===== src/rtl/fdiv_pkg.sv =====
// Shared constants, FSM state type and operand classification for the binary32 divide sequencer.
package fdiv_pkg;

  localparam int          BIAS           = 127;
  localparam logic [31:0] QNAN           = 32'h7FC0_0000;

  localparam int          FLAG_INVALID   = 3;
  localparam int          FLAG_DIVZERO   = 2;
  localparam int          FLAG_OVERFLOW  = 1;
  localparam int          FLAG_UNDERFLOW = 0;

  typedef enum logic [2:0] {S_IDLE, S_LAUNCH, S_WAIT, S_PACK, S_HOLD} state_t;

  typedef enum logic [2:0] {CLS_ZERO, CLS_NORM, CLS_INF, CLS_QNAN, CLS_SNAN} fclass_t;

  // A zero exponent classifies as zero whatever the fraction, so subnormals are flushed.
  function automatic fclass_t classify(input logic exp_zero, input logic exp_ones,
                                       input logic frac_zero, input logic frac_msb);
    if (exp_zero)       return CLS_ZERO;
    else if (!exp_ones) return CLS_NORM;
    else if (frac_zero) return CLS_INF;
    else if (frac_msb)  return CLS_QNAN;
    else                return CLS_SNAN;
  endfunction

endpackage


===== src/rtl/fdiv_special.sv =====
// Combinational special-case classifier for a/b: flags NaN, zero and infinity combinations
// and produces the final quotient and exception flags for them.
module fdiv_special
  import fdiv_pkg::*;
#(
  parameter int WIDTH = 23,
  parameter int EXP_W = 8
) (
  input  logic [EXP_W+WIDTH:0] i_a,
  input  logic [EXP_W+WIDTH:0] i_b,
  output logic                 o_is_special,
  output logic [EXP_W+WIDTH:0] o_result,
  output logic [3:0]           o_flags
);

  localparam int MSB = EXP_W + WIDTH;
  localparam logic [EXP_W+WIDTH:0] P_QNAN = {1'b0, {EXP_W{1'b1}}, 1'b1, {(WIDTH-1){1'b0}}};

  fclass_t                w_ca;
  fclass_t                w_cb;
  logic                   w_sign;
  logic                   w_any_nan;
  logic [EXP_W+WIDTH:0]   w_inf;
  logic [EXP_W+WIDTH:0]   w_zero;

  assign w_ca = classify(i_a[MSB-1:WIDTH] == '0, &i_a[MSB-1:WIDTH],
                         i_a[WIDTH-1:0] == '0, i_a[WIDTH-1]);
  assign w_cb = classify(i_b[MSB-1:WIDTH] == '0, &i_b[MSB-1:WIDTH],
                         i_b[WIDTH-1:0] == '0, i_b[WIDTH-1]);

  assign w_sign    = i_a[MSB] ^ i_b[MSB];
  assign w_any_nan = (w_ca inside {CLS_QNAN, CLS_SNAN}) || (w_cb inside {CLS_QNAN, CLS_SNAN});
  assign w_inf     = {w_sign, {EXP_W{1'b1}}, {WIDTH{1'b0}}};
  assign w_zero    = {w_sign, {(EXP_W+WIDTH){1'b0}}};

  // Branch order is the priority order; a quiet NaN input propagates without raising invalid.
  always_comb begin
    o_is_special = 1'b1;
    o_result     = P_QNAN;
    o_flags      = '0;
    if (w_any_nan) begin
      o_flags[FLAG_INVALID] = (w_ca == CLS_SNAN) || (w_cb == CLS_SNAN);
    end else if ((w_ca == CLS_ZERO && w_cb == CLS_ZERO) ||
                 (w_ca == CLS_INF  && w_cb == CLS_INF)) begin
      o_flags[FLAG_INVALID] = 1'b1;
    end else if (w_cb == CLS_ZERO && w_ca != CLS_INF) begin
      o_result              = w_inf;
      o_flags[FLAG_DIVZERO] = 1'b1;
    end else if (w_ca == CLS_INF) begin
      o_result = w_inf;
    end else if (w_cb == CLS_INF || w_ca == CLS_ZERO) begin
      o_result = w_zero;
    end else begin
      o_is_special = 1'b0;
      o_result     = '0;
    end
  end

endmodule


===== src/rtl/fdiv_sequencer.sv =====
// Binary32 divide sequencer: feeds and restarts the mantissa divide core, then packs its quotient.
// Optional FDIV_STICKY_FLAGS_EN adds accumulated exception flags (sticky_flags / sticky_clear).
module fdiv_sequencer
  import fdiv_pkg::*;
#(
  parameter int WIDTH        = 23,
  parameter int EXP_W        = 8,
  parameter int CORE_LATENCY = 12
) (
  input  logic                 clk,
  input  logic                 reset,
  input  logic                 req_valid,
  output logic                 req_ready,
  input  logic [EXP_W+WIDTH:0] a,
  input  logic [EXP_W+WIDTH:0] b,
  input  logic                 round_mode,
  output logic                 core_reset,
  output logic [1:0]           core_op,
  output logic                 core_round_mode,
  output logic [WIDTH-1:0]     core_m1,
  output logic [WIDTH-1:0]     core_m2,
  input  logic [WIDTH-1:0]     core_m3,
  input  logic                 core_dec_exp,
  output logic                 res_valid,
  input  logic                 res_ready,
  output logic [EXP_W+WIDTH:0] result,
  output logic [3:0]           flags
`ifdef FDIV_STICKY_FLAGS_EN
  ,
  output logic [3:0]           sticky_flags,
  input  logic                 sticky_clear
`endif
);

  localparam int MSB   = EXP_W + WIDTH;
  localparam int CNT_W = $clog2(CORE_LATENCY + 1);

  state_t               r_state;
  state_t               w_next;
  logic [CNT_W-1:0]     r_cnt;
  logic                 r_sign;
  logic [EXP_W-1:0]     r_ea;
  logic [EXP_W-1:0]     r_eb;
  logic [WIDTH-1:0]     r_m1;
  logic [WIDTH-1:0]     r_m2;
  logic                 r_rm;
  logic [MSB:0]         r_result;
  logic [3:0]           r_flags;

  logic                 w_is_special;
  logic [MSB:0]         w_spec_result;
  logic [3:0]           w_spec_flags;
  logic [EXP_W+1:0]     w_e3;
  logic                 w_ovf;
  logic                 w_unf;
  logic [MSB:0]         w_pack_result;
  logic [3:0]           w_pack_flags;

  fdiv_special #(.WIDTH(WIDTH), .EXP_W(EXP_W)) u_special (
    .i_a          (a),
    .i_b          (b),
    .o_is_special (w_is_special),
    .o_result     (w_spec_result),
    .o_flags      (w_spec_flags)
  );

  assign req_ready       = (r_state == S_IDLE);
  assign res_valid       = (r_state == S_HOLD);
  assign core_reset      = reset || (r_state == S_LAUNCH);
  assign core_op         = 2'b00;
  assign core_round_mode = r_rm;
  assign core_m1         = r_m1;
  assign core_m2         = r_m2;
  assign result          = r_result;
  assign flags           = r_flags;

  always_ff @(posedge clk) begin
    if (reset) r_state <= S_IDLE;
    else       r_state <= w_next;
  end

  always_comb begin
    w_next = r_state;
    case (r_state)
      S_IDLE:   if (req_valid) w_next = w_is_special ? S_HOLD : S_LAUNCH;
      S_LAUNCH: w_next = S_WAIT;
      S_WAIT:   if (r_cnt == '0) w_next = S_PACK;
      S_PACK:   w_next = S_HOLD;
      S_HOLD:   if (res_ready) w_next = S_IDLE;
      default:  w_next = S_IDLE;
    endcase
  end

  // Exponent is evaluated modulo 2^(EXP_W+2); the top bit acts as the sign.
  assign w_e3  = {2'b00, r_ea} - {2'b00, r_eb} + (EXP_W+2)'(BIAS)
               - {{(EXP_W+1){1'b0}}, core_dec_exp};
  assign w_ovf = !w_e3[EXP_W+1] && (w_e3[EXP_W:0] >= {1'b0, {EXP_W{1'b1}}});
  assign w_unf = w_e3[EXP_W+1] || (w_e3 == '0);

  always_comb begin
    w_pack_result = {r_sign, w_e3[EXP_W-1:0], core_m3};
    w_pack_flags  = '0;
    if (w_ovf) begin
      w_pack_flags[FLAG_OVERFLOW] = 1'b1;
      w_pack_result = r_rm ? {r_sign, {(EXP_W-1){1'b1}}, 1'b0, {WIDTH{1'b1}}}
                           : {r_sign, {EXP_W{1'b1}}, {WIDTH{1'b0}}};
    end else if (w_unf) begin
      w_pack_flags[FLAG_UNDERFLOW] = 1'b1;
      w_pack_result = {r_sign, {(EXP_W+WIDTH){1'b0}}};
    end
  end

  always_ff @(posedge clk) begin
    if (reset) begin
      r_cnt    <= '0;
      r_sign   <= 1'b0;
      r_ea     <= '0;
      r_eb     <= '0;
      r_m1     <= '0;
      r_m2     <= '0;
      r_rm     <= 1'b0;
      r_result <= '0;
      r_flags  <= '0;
    end else begin
      case (r_state)
        S_IDLE: if (req_valid) begin
          r_sign <= a[MSB] ^ b[MSB];
          r_ea   <= a[MSB-1:WIDTH];
          r_eb   <= b[MSB-1:WIDTH];
          r_m1   <= a[WIDTH-1:0];
          r_m2   <= b[WIDTH-1:0];
          r_rm   <= round_mode;
          if (w_is_special) begin
            r_result <= w_spec_result;
            r_flags  <= w_spec_flags;
          end
        end
        S_LAUNCH: r_cnt <= CNT_W'(CORE_LATENCY - 1);
        S_WAIT:   if (r_cnt != '0) r_cnt <= r_cnt - 1'b1;
        S_PACK: begin
          r_result <= w_pack_result;
          r_flags  <= w_pack_flags;
        end
        default: ;
      endcase
    end
  end

`ifdef FDIV_STICKY_FLAGS_EN
  logic [3:0] r_sticky;

  always_ff @(posedge clk) begin
    if (reset || sticky_clear)       r_sticky <= '0;
    else if (res_valid && res_ready) r_sticky <= r_sticky | r_flags;
  end

  assign sticky_flags = r_sticky;
`else
  // Without the sticky option, flags describe only the result currently presented.
`endif

endmodule


===== config.mk =====
export PLATFORM = ihp-sg13g2
export DESIGN_NAME = fdiv_sequencer
export DESIGN_NICKNAME = d
export VERILOG_FILES = /design/src/rtl/fdiv_pkg.sv /design/src/rtl/fdiv_special.sv /design/src/rtl/fdiv_sequencer.sv
export SDC_FILE = /design/constraint.sdc
export NUM_CORES = 1
export LEC_CHECK = 0
export BUFFER_PORTS_ARGS = -buffer_cell sg13g2_buf_1
export CAP_MARGIN = 10
export CORE_MARGIN = 20
export CORE_UTILIZATION = 49
export DETAILED_ROUTE_END_ITERATION = 6
export MAX_ROUTING_LAYER = Metal4
export PLACE_DENSITY = 0.78
export SLEW_MARGIN = 20
export SYNTH_ARGS = -nofsm -noshare
export SYNTH_HDL_FRONTEND = slang
export SYNTH_HIERARCHICAL = 1
export SYNTH_SLANG_ARGS = --single-unit
export TNS_END_PERCENT = 20

===== constraint.sdc =====
create_clock -name clk -period 2.3 [get_ports clk]
set_clock_uncertainty 0.2 [all_clocks]
set_input_delay 0.115 -clock clk [delete_from_list [all_inputs] [get_ports clk]]
set_output_delay 0.115 -clock clk [all_outputs]
set_load 0.005 [all_outputs]

==> results.txt, run 1 <==
GRT overflow -> 0
CTS tree -> built
Core Region -> 0.02257 mm²
Maxcap violations -> 0
Logic pwr share -> 17.7%
Status -> finished, violations left
Flop2flop setup slack -> -0.07 ns
Diode count -> 0
CP delay by family, top -> compound AO/OA/AOI/OAI gates
First-pass GRT wire length -> 46530 µm
PortBufs -> 178
Max Fclk -> 0.4218 GHz
Mean post-synth cell area -> 14.72 µm²
Worst setup EP type -> flip-flop
Crit path largest cell delay -> 0.25 ns
Final worst-path cycle share -> 103.1%
Vias in the first global route -> 6896
GPL Wtd Cong -> 0.7552
Final slew viol count -> 0
Static Leak -> 510.3 nW
Full die area -> 0.03750 mm²
Min cycle time layout -> 2.371 ns
Synthesis-stage register bit count -> 107
Cells along the critical path -> nand2b_1 -> a221oi_1 -> o21ai_1 -> buf_1 -> a221oi_1 -> buf_2 -> xnor2_1 -> xnor2_1 -> a21o_1 -> a221oi_1 -> buf_4 -> buf_8 -> buf_1 -> o21ai_1 -> a221oi_1
Most used cell along the critical path -> a221oi_1
Crit start category -> flip-flop
Setup_tns -> -0.6984 ns
Cell Pwr Density -> 325.5 mW/mm²
Clock buffer count from CTS -> 17
Clock Sinks -> 107
Die W -> 193.7 µm
Slew headroom -> 87.22%
Worst path bufs/invs -> 5
Die Y-Extent -> 193.7 µm
YS warnings -> 4
RSZ-0062 raised after global routing -> yes
Worst-Skew Late Latency -> 0.31 ns
H-Tree Depth -> 4
Routed WL -> 30460 µm
Netlist cell types -> 38
Peak VDD IR -> 5.206 mV
DRT antenna net count -> 0
Setup violators final -> 27
Cell Rows -> 39
Pint -> 4.137 mW
Critical Path AT -> 2.34 ns
Critical path class -> flip-flop to flip-flop
Reg power frac -> 51.6%
Hold_ws -> 0.05178 ns
CP max FO -> 6
Post-DP HPWL -> 21610 µm
Sw Ratio -> 21.36%
Slowest stage cell on the critical path -> a221oi_1
Well Taps -> 0
Vias per inst -> 5.729
P_sw -> 1.124 mW
DRC -> 0
Failing checks -> fanout limit, setup timing
Pins over their fanout limit -> 1
Worst-case clock buffer depth -> 2
Final hold viol count -> 0
Layout cell share with drive strength beyond 1 -> 5.263%
Pin count of the biggest net entering global routing -> 17
WL per Instance -> 25.05 µm
Initial Utilization -> 51.25%
Root buf cell -> buf_8
Hold WC Path Type -> input pin to flip-flop
Total global-route track usage -> 15.11%
Via count -> 6967
Register area share after synthesis -> 45.31%
Fillers -> 1034
Initial antenna violation count -> 0
Cells after synthesis -> 786
Num ports -> 181
Fin nets -> 1306
Area grow syn2layout -> 39.71%
Worst slew pin tran -> 0.3205 ns
Critical Path RT -> 2.27 ns
Clk slew on worst S/H paths -> 0.03 ns
Clk network pwr share -> 30.7%
Netlist Area Pre-Place -> 0.01157 mm²
Setup WS post-layout -> -0.07091 ns
Drt first-iter violations -> 612
DRT Pass-1 Iters -> 4
area by class of cell:
cell class	instances	area (µm²)	share of cell area (%)
Timing Repair Buffer	376	3698	22.88
Sequential cell	107	5247	32.47
Multi-Input combinational cell	567	5414	33.50
Clock inverter	5	27.22	0.1684
Clock buffer	17	749.3	4.636
Tie cell	133	965.3	5.972
Inverter	11	61.69	0.3817
final timing paths:
| path | end | start | cells past startpoint |
|---|---|---|---|
| max | result[20] | r_eb[1] | 15 |
| min | result[31] | a[31] | 7 |
| max reg2reg | result[20] | r_eb[1] | 15 |
| min reg2reg | core_m1[17] | core_m1[17] | 2 |
worst min-delay path, cell delays in order:
cell and delay (ns):
buf_1 0.07, xnor2_1 0.08, nor4_1 0.04, nand2_1 0.04
a21oi_1 0.06, a21oi_1 0.06, nor2_1 0.04
placed cells by master (no fill, tap or decap), drive strengths merged, types with 15 or more instances in the layout:
| cell | count |
|---|---|
| a21oi | 99 |
| a221oi | 34 |
| buf | 299 |
| dfrbpq | 107 |
| dlygate4sd3 | 94 |
| inv | 16 |
| nand2 | 176 |
| nand2b | 19 |
| nor2 | 23 |
| nor2b | 16 |
| nor3 | 15 |
| nor4 | 23 |
| o21ai | 74 |
| tiehi | 107 |
| tielo | 26 |
power groups by stage:
stage | sequential [mW] | combinational [mW] | clock (mW)
after floorplan | 2.72 | 0.539 | 0
after global placement | 2.73 | 0.713 | 0
after detailed placement | 2.74 | 0.727 | 0
after CTS | 2.71 | 0.859 | 1.62
after global routing | 2.72 | 1.02 | 1.71
final | 2.72 | 0.932 | 1.61
cell usage after synthesis (all sizes together):
cell / count / area, µm²
a21o: 6 / 76.20
a21oi: 99 / 914.5
a221oi: 34 / 493.5
a22oi: 3 / 32.55
and2: 8 / 72.58
and3: 2 / 25.40
and4: 2 / 29.03
buf: 98 / 847.3
dfrbpq: 107 / 5242
inv: 11 / 61.69
mux2: 5 / 90.72
nand2: 176 / 1285
nand2b: 19 / 172.4
nand3: 13 / 117.9
nand3b: 4 / 50.80
nand4: 10 / 108.9
nor2: 23 / 166.9
nor2b: 16 / 156.0
nor3: 15 / 136.1
nor4: 23 / 359.3
o21ai: 74 / 671.3
or2: 13 / 119.8
or3: 2 / 27.22
or4: 2 / 29.03
tiehi: 1 / 7.258
tielo: 2 / 14.52
xnor2: 12 / 174.2
xor2: 6 / 87.09
cell families (layout without fill, tap and decap cells):
logic type / Yosys count / after routing / share of synthesized area [%]
xor gates and xnor gates: 18 / 18 / 2.258
and+or+nand+nor: 328 / 328 / 24.69
other: 3 / 133 / 0.1882
DFF: 107 / 107 / 45.31
muxes: 5 / 5 / 0.7842
buffers and inverters: 109 / 409 / 7.858
AOI/OAI and AO/OA: 216 / 216 / 18.91
per-stage QoR:
step / worst slack, ns / cells / cell area [µm²] / total power [mW] / utilization [%]
finish: -0.07091 / 1216 / 16160 / 5.261 / 71.60
global placement: -0.02012 / 1082 / 13620 / 3.446 / 60.34
floorplan: 0.07275 / 916 / 12510 / 3.261 / -
CTS: 0.001172 / 1205 / 16020 / 5.198 / 70.98
global route: -0.1987 / 1216 / 16160 / 5.445 / 71.60
detailed placement: -0.1097 / 1082 / 13620 / 3.465 / 60.34
metal layers:
layer   up-vias  wire length, µm  GRT usage, %
Metal5        -                0             -
Metal4        0             1529        0.3118
Metal3      262            12620         15.89
Metal2     3198            16310         28.90
Metal1     3507                -             -
repair_timing:
| item | CTS | global route |
|---|---|---|
| pin swaps | 5 | 12 |
| hold buffers | 94 | 0 |
| gates resized for setup | 7 | 12 |
| gates cloned | 0 | 0 |
| hold endpoints to repair | 92 | 0 |
| setup endpoints to repair | 18 | 29 |
| setup buffers | 7 | 11 |
state kept, by name (all words and copies together), names as in the netlist:
signal	flops
flags	4
result	32
r_eb	8
r_state	3
core_m2	23
r_ea	8
core_round_mode	1
r_cnt	4
core_m1	23
r_sign	1
Power figures use the tool's default switching activity.
==> run 2, diff against run 1 <==
--- a/config.mk
+++ b/config.mk
@@ -5,13 +5,14 @@
 export SDC_FILE = /design/constraint.sdc
 export NUM_CORES = 1
 export LEC_CHECK = 0
+export ABC_AREA = 1
 export BUFFER_PORTS_ARGS = -buffer_cell sg13g2_buf_1
 export CAP_MARGIN = 10
 export CORE_MARGIN = 20
-export CORE_UTILIZATION = 49
+export CORE_UTILIZATION = 50
 export DETAILED_ROUTE_END_ITERATION = 6
 export MAX_ROUTING_LAYER = Metal4
-export PLACE_DENSITY = 0.78
+export PLACE_DENSITY = 0.76
 export SLEW_MARGIN = 20
 export SYNTH_ARGS = -nofsm -noshare
 export SYNTH_HDL_FRONTEND = slang
==> constraint.sdc (replaced) <==
create_clock -name clk -period 2.8 [get_ports clk]
set_clock_uncertainty 0.2 [all_clocks]
set_input_delay 0.14 -clock clk [delete_from_list [all_inputs] [get_ports clk]]
set_output_delay 0.14 -clock clk [all_outputs]
set_load 0.005 [all_outputs]
==> results.txt, run 2 <==
Register area share after synthesis -> 44.99% (was 45.31%)
Total Power -> 5.609 mW (was 5.261 mW)
DRT antenna net count -> 0 (unchanged)
Inst Count DP -> 1117 (was 1082)
Vias per inst -> 5.151 (was 5.729)
H-Tree Depth -> 4 (unchanged)
YS warnings -> 4 (unchanged)
FF-to-FF path depth -> 19 (was 15)
Fin nets -> 1321 (was 1306)
Cells after synthesis -> 823 (was 786)
Worst-Skew Late Latency -> 0.30 ns (was 0.31 ns)
Final worst-path cycle share -> 88.14% (was 103.1%)
Worst hold start -> a[31] (unchanged)
Peak VDD IR -> 4.584 mV (was 5.206 mV)
Slew headroom -> 87.22% (about the same)
Drt first-iter violations -> 357 (was 612)
Layout cell share with drive strength beyond 1 -> 9.992% (was 5.263%)
Cell Pwr Density -> 354.4 mW/mm² (was 325.5 mW/mm²)
Status -> finished, violations left (unchanged)
Routed WL -> 27560 µm (was 30460 µm)
Clock Sinks -> 107 (unchanged)
Die Y-Extent -> 192.7 µm (was 193.7 µm)
DP Area -> 0.01355 mm² (was 0.01362 mm²)
Netlist Area Pre-Place -> 0.01165 mm² (was 0.01157 mm²)
Num ports -> 181 (unchanged)
Post-route insts no fill -> 1231 (was 1216)
Flop2flop setup slack -> 0.33 ns (was -0.07 ns)
Well Taps -> 0 (unchanged)
Total global-route track usage -> 14.04% (was 15.11%)
Logic pwr share -> 29.6% (was 17.7%)
Diode count -> 0 (unchanged)
Max Fclk -> 0.4052 GHz (was 0.4218 GHz)
Setup_tns -> 0 ns (was -0.6984 ns)
Ys flop type -> dfrbpq_1 (unchanged)
Cell Rows -> 39 (unchanged)
GPL Wtd Cong -> 0.7631 (was 0.7552)
Hold Path Depth -> 6 (was 7)
Crit path largest cell delay -> 0.22 ns (was 0.25 ns)
Clk slew on worst S/H paths -> 0.03 ns (about the same)
WHS Endpoint -> result[31] (unchanged)
Most common cell in the netlist -> a21oi_1 (was nand2_1)
Commonest non-fill, non-tap cell in the layout -> buf_1 (unchanged)
Mean post-synth cell area -> 14.16 µm² (was 14.72 µm²)
Cells along the critical path -> inv_4 -> nor2_2 -> o21ai_1 -> xor2_1 -> nor3_2 -> nor2b_2 -> nand2_2 -> inv_4 -> nand2_2 -> nand2b_2 -> nand2_1 -> nand2_2 -> nor2b_2 -> a21oi_2 -> buf_4 -> buf_1 -> nand2_1 -> nand2_1 -> a21oi_1 (was nand2b_1 -> a221oi_1 -> o21ai_1 -> buf_1 -> a221oi_1 -> buf_2 -> xnor2_1 -> xnor2_1 -> a21o_1 -> a221oi_1 -> buf_4 -> buf_8 -> buf_1 -> o21ai_1 -> a221oi_1)
Synthesis-stage register bit count -> 107 (unchanged)
Final hold viol count -> 0 (unchanged)
PortBufs -> 178 (unchanged)
Min cycle time layout -> 2.468 ns (was 2.371 ns)
Max FFs per register -> 32 (unchanged)
Core Region -> 0.02243 mm² (was 0.02257 mm²)
Root buf cell -> buf_8 (unchanged)
CTS resizes -> 0 (was 7)
Setup violators final -> 0 (was 27)
Hold WC Path Type -> input pin to flip-flop (unchanged)
Failing checks -> fanout limit (was fanout limit, setup timing)
RSZ-0062 raised after global routing -> no (was yes)
Worst slew pin tran -> 0.3205 ns (about the same)
Critical Path RT -> 2.77 ns (was 2.27 ns)
Initial Utilization -> 51.95% (was 51.25%)
Worst setup EP type -> flip-flop (unchanged)
Design area -> 0.01583 mm² (was 0.01616 mm²)
Via count -> 6341 (was 6967)
DRC -> 0 (unchanged)
Maxcap violations -> 0 (unchanged)
Hold_ws -> 0.04316 ns (was 0.05178 ns)
Post-DP HPWL -> 20100 µm (was 21610 µm)
Critical Path AT -> 2.44 ns (was 2.34 ns)
Area grow syn2layout -> 35.83% (was 39.71%)
Post-synth top cells -> 122 x a21oi_1, 114 x inv_1, 107 x dfrbpq_1 (was 174 x nand2_1, 107 x dfrbpq_1, 96 x a21oi_1)
Initial antenna violation count -> 0 (unchanged)
Full die area -> 0.03712 mm² (was 0.03750 mm²)
Pint -> 4.048 mW (was 4.137 mW)
Reg2reg start -> r_eb[0] (was r_eb[1])
Static Leak -> 513.1 nW (was 510.3 nW)
CP max FO -> 8 (was 6)
Die W -> 192.7 µm (was 193.7 µm)
DRT Pass-1 Iters -> 4 (unchanged)
WL per Instance -> 22.39 µm (was 25.05 µm)
Clk network pwr share -> 23.1% (was 30.7%)
Worst-case clock buffer depth -> 2 (unchanged)
Slowest stage cell on the critical path -> buf_1 (was a221oi_1)
CTS tree -> built (unchanged)
Final slew viol count -> 0 (unchanged)
P_sw -> 1.560 mW (was 1.124 mW)
GRT overflow -> 0 (unchanged)
Reg power frac -> 47.3% (was 51.6%)
Clock buffer count from CTS -> 17 (unchanged)
Reg-to-Reg End -> result[20] (unchanged)
Vias in the first global route -> 6477 (was 6896)
Ranking of synthesized cells by area -> dfrbpq_1 45%, a21oi_1 9.5%, o21ai_1 6.5% (was dfrbpq_1 45%, nand2_1 11%, a21oi_1 7.5%)
Crit start category -> flip-flop (unchanged)
Pins over their fanout limit -> 1 (unchanged)
Synth top area share -> 44.99% (was 45.31%)
First-pass GRT wire length -> 42850 µm (was 46530 µm)
Critical path class -> flip-flop to flip-flop (unchanged)
Commonest non-fill, non-tap cells in the layout -> 242 x buf_1, 122 x a21oi_1, 119 x inv_1, 107 x dfrbpq_1, 107 x tiehi (was 262 x buf_1, 174 x nand2_1, 107 x tiehi, 104 x dfrbpq_1, 95 x a21oi_1)
Sw Ratio -> 27.81% (was 21.36%)
Yosys top cell by area -> dfrbpq_1 (unchanged)
Netlist cell types -> 33 (was 38)
Pin count of the biggest net entering global routing -> 17 (unchanged)
[run 2: power groups by stage]
| stage | sequential (mW) | combinational, mW | clock, mW |
|---|---|---|---|
| floorplan | 2.64 | 1.24 | 0 |
| global placement | 2.66 | 1.52 | 0 |
| detailed placement | 2.67 | 1.55 | 0 |
| CTS | 2.65 | 1.64 | 1.32 |
| global route | 2.68 | 1.86 | 1.37 |
| finish | 2.65 | 1.66 | 1.30 |
[run 2: worst max-delay path by stage]
stage / startpoint / end / cells after the start
after floorplan: r_eb[0] / result[10] / 19
after global routing: r_eb[0] / result[20] / 19
after CTS: r_eb[0] / result[20] / 19
after global placement: r_eb[0] / result[20] / 19
after detailed placement: r_eb[0] / result[18] / 19
final: r_eb[0] / result[20] / 19
[run 2: stage by stage]
| step | setup slack [ns] | util (%) |
|---|---|---|
| detailed placement | 0.3506 | 60.40 |
| global placement | 0.4253 | 60.40 |
| floorplan | 0.6951 | - |
| CTS | 0.3255 | 70.56 |
| finish | 0.3321 | 70.56 |
| global route | 0.1799 | 70.56 |
[run 2: layout make-up]
| type | instances | area, µm² |
|---|---|---|
| Timing Repair Buffer | 335 | 3273 |
| Multi-Input combinational cell | 516 | 4906 |
| Sequential cell | 107 | 5242 |
| Inverter | 118 | 664.1 |
| Fill cell | 1070 | 6604 |
| Tie cell | 133 | 965.3 |
| Clock inverter | 5 | 27.22 |
| Clock buffer | 17 | 749.3 |
[run 2: what timing repair did]
action,4_1_cts,5_1_grt
setup buffers,0,0
endpoints found under the hold margin,93,0
endpoints found under the setup margin,0,0
hold buffers,92,0
[run 2: routing by layer]
metal   global-route usage (%)  routed length (µm)  up-vias
Metal2                   26.45               14770     2769
Metal5                       -                   0        -
Metal3                   15.16               11750      183
Metal1                       -                   -     3389
Metal4                  0.1939                1050        0
[run 2: kinds of logic (layout without fill, tap and decap cells)]
group,count (synthesis),count (layout),synth area share (%)
other,3,133,0.1869
and+or+nand+nor,267,267,20.74
AOI/OAI and AO/OA,231,231,19.12
DFF,107,107,44.99
buffers and inverters,197,475,12.72
xor gates and xnor gates,18,18,2.242
[run 2: worst max-delay path, delay by kind of cell (launching register included)]
family	cells	cell delay, ns
AO/OA/AOI/OAI	3	0.22
XOR/XNOR	1	0.14
buffers and inverters	4	0.44
flip-flops	1	0.21
AND/OR/NAND/NOR	11	1.11
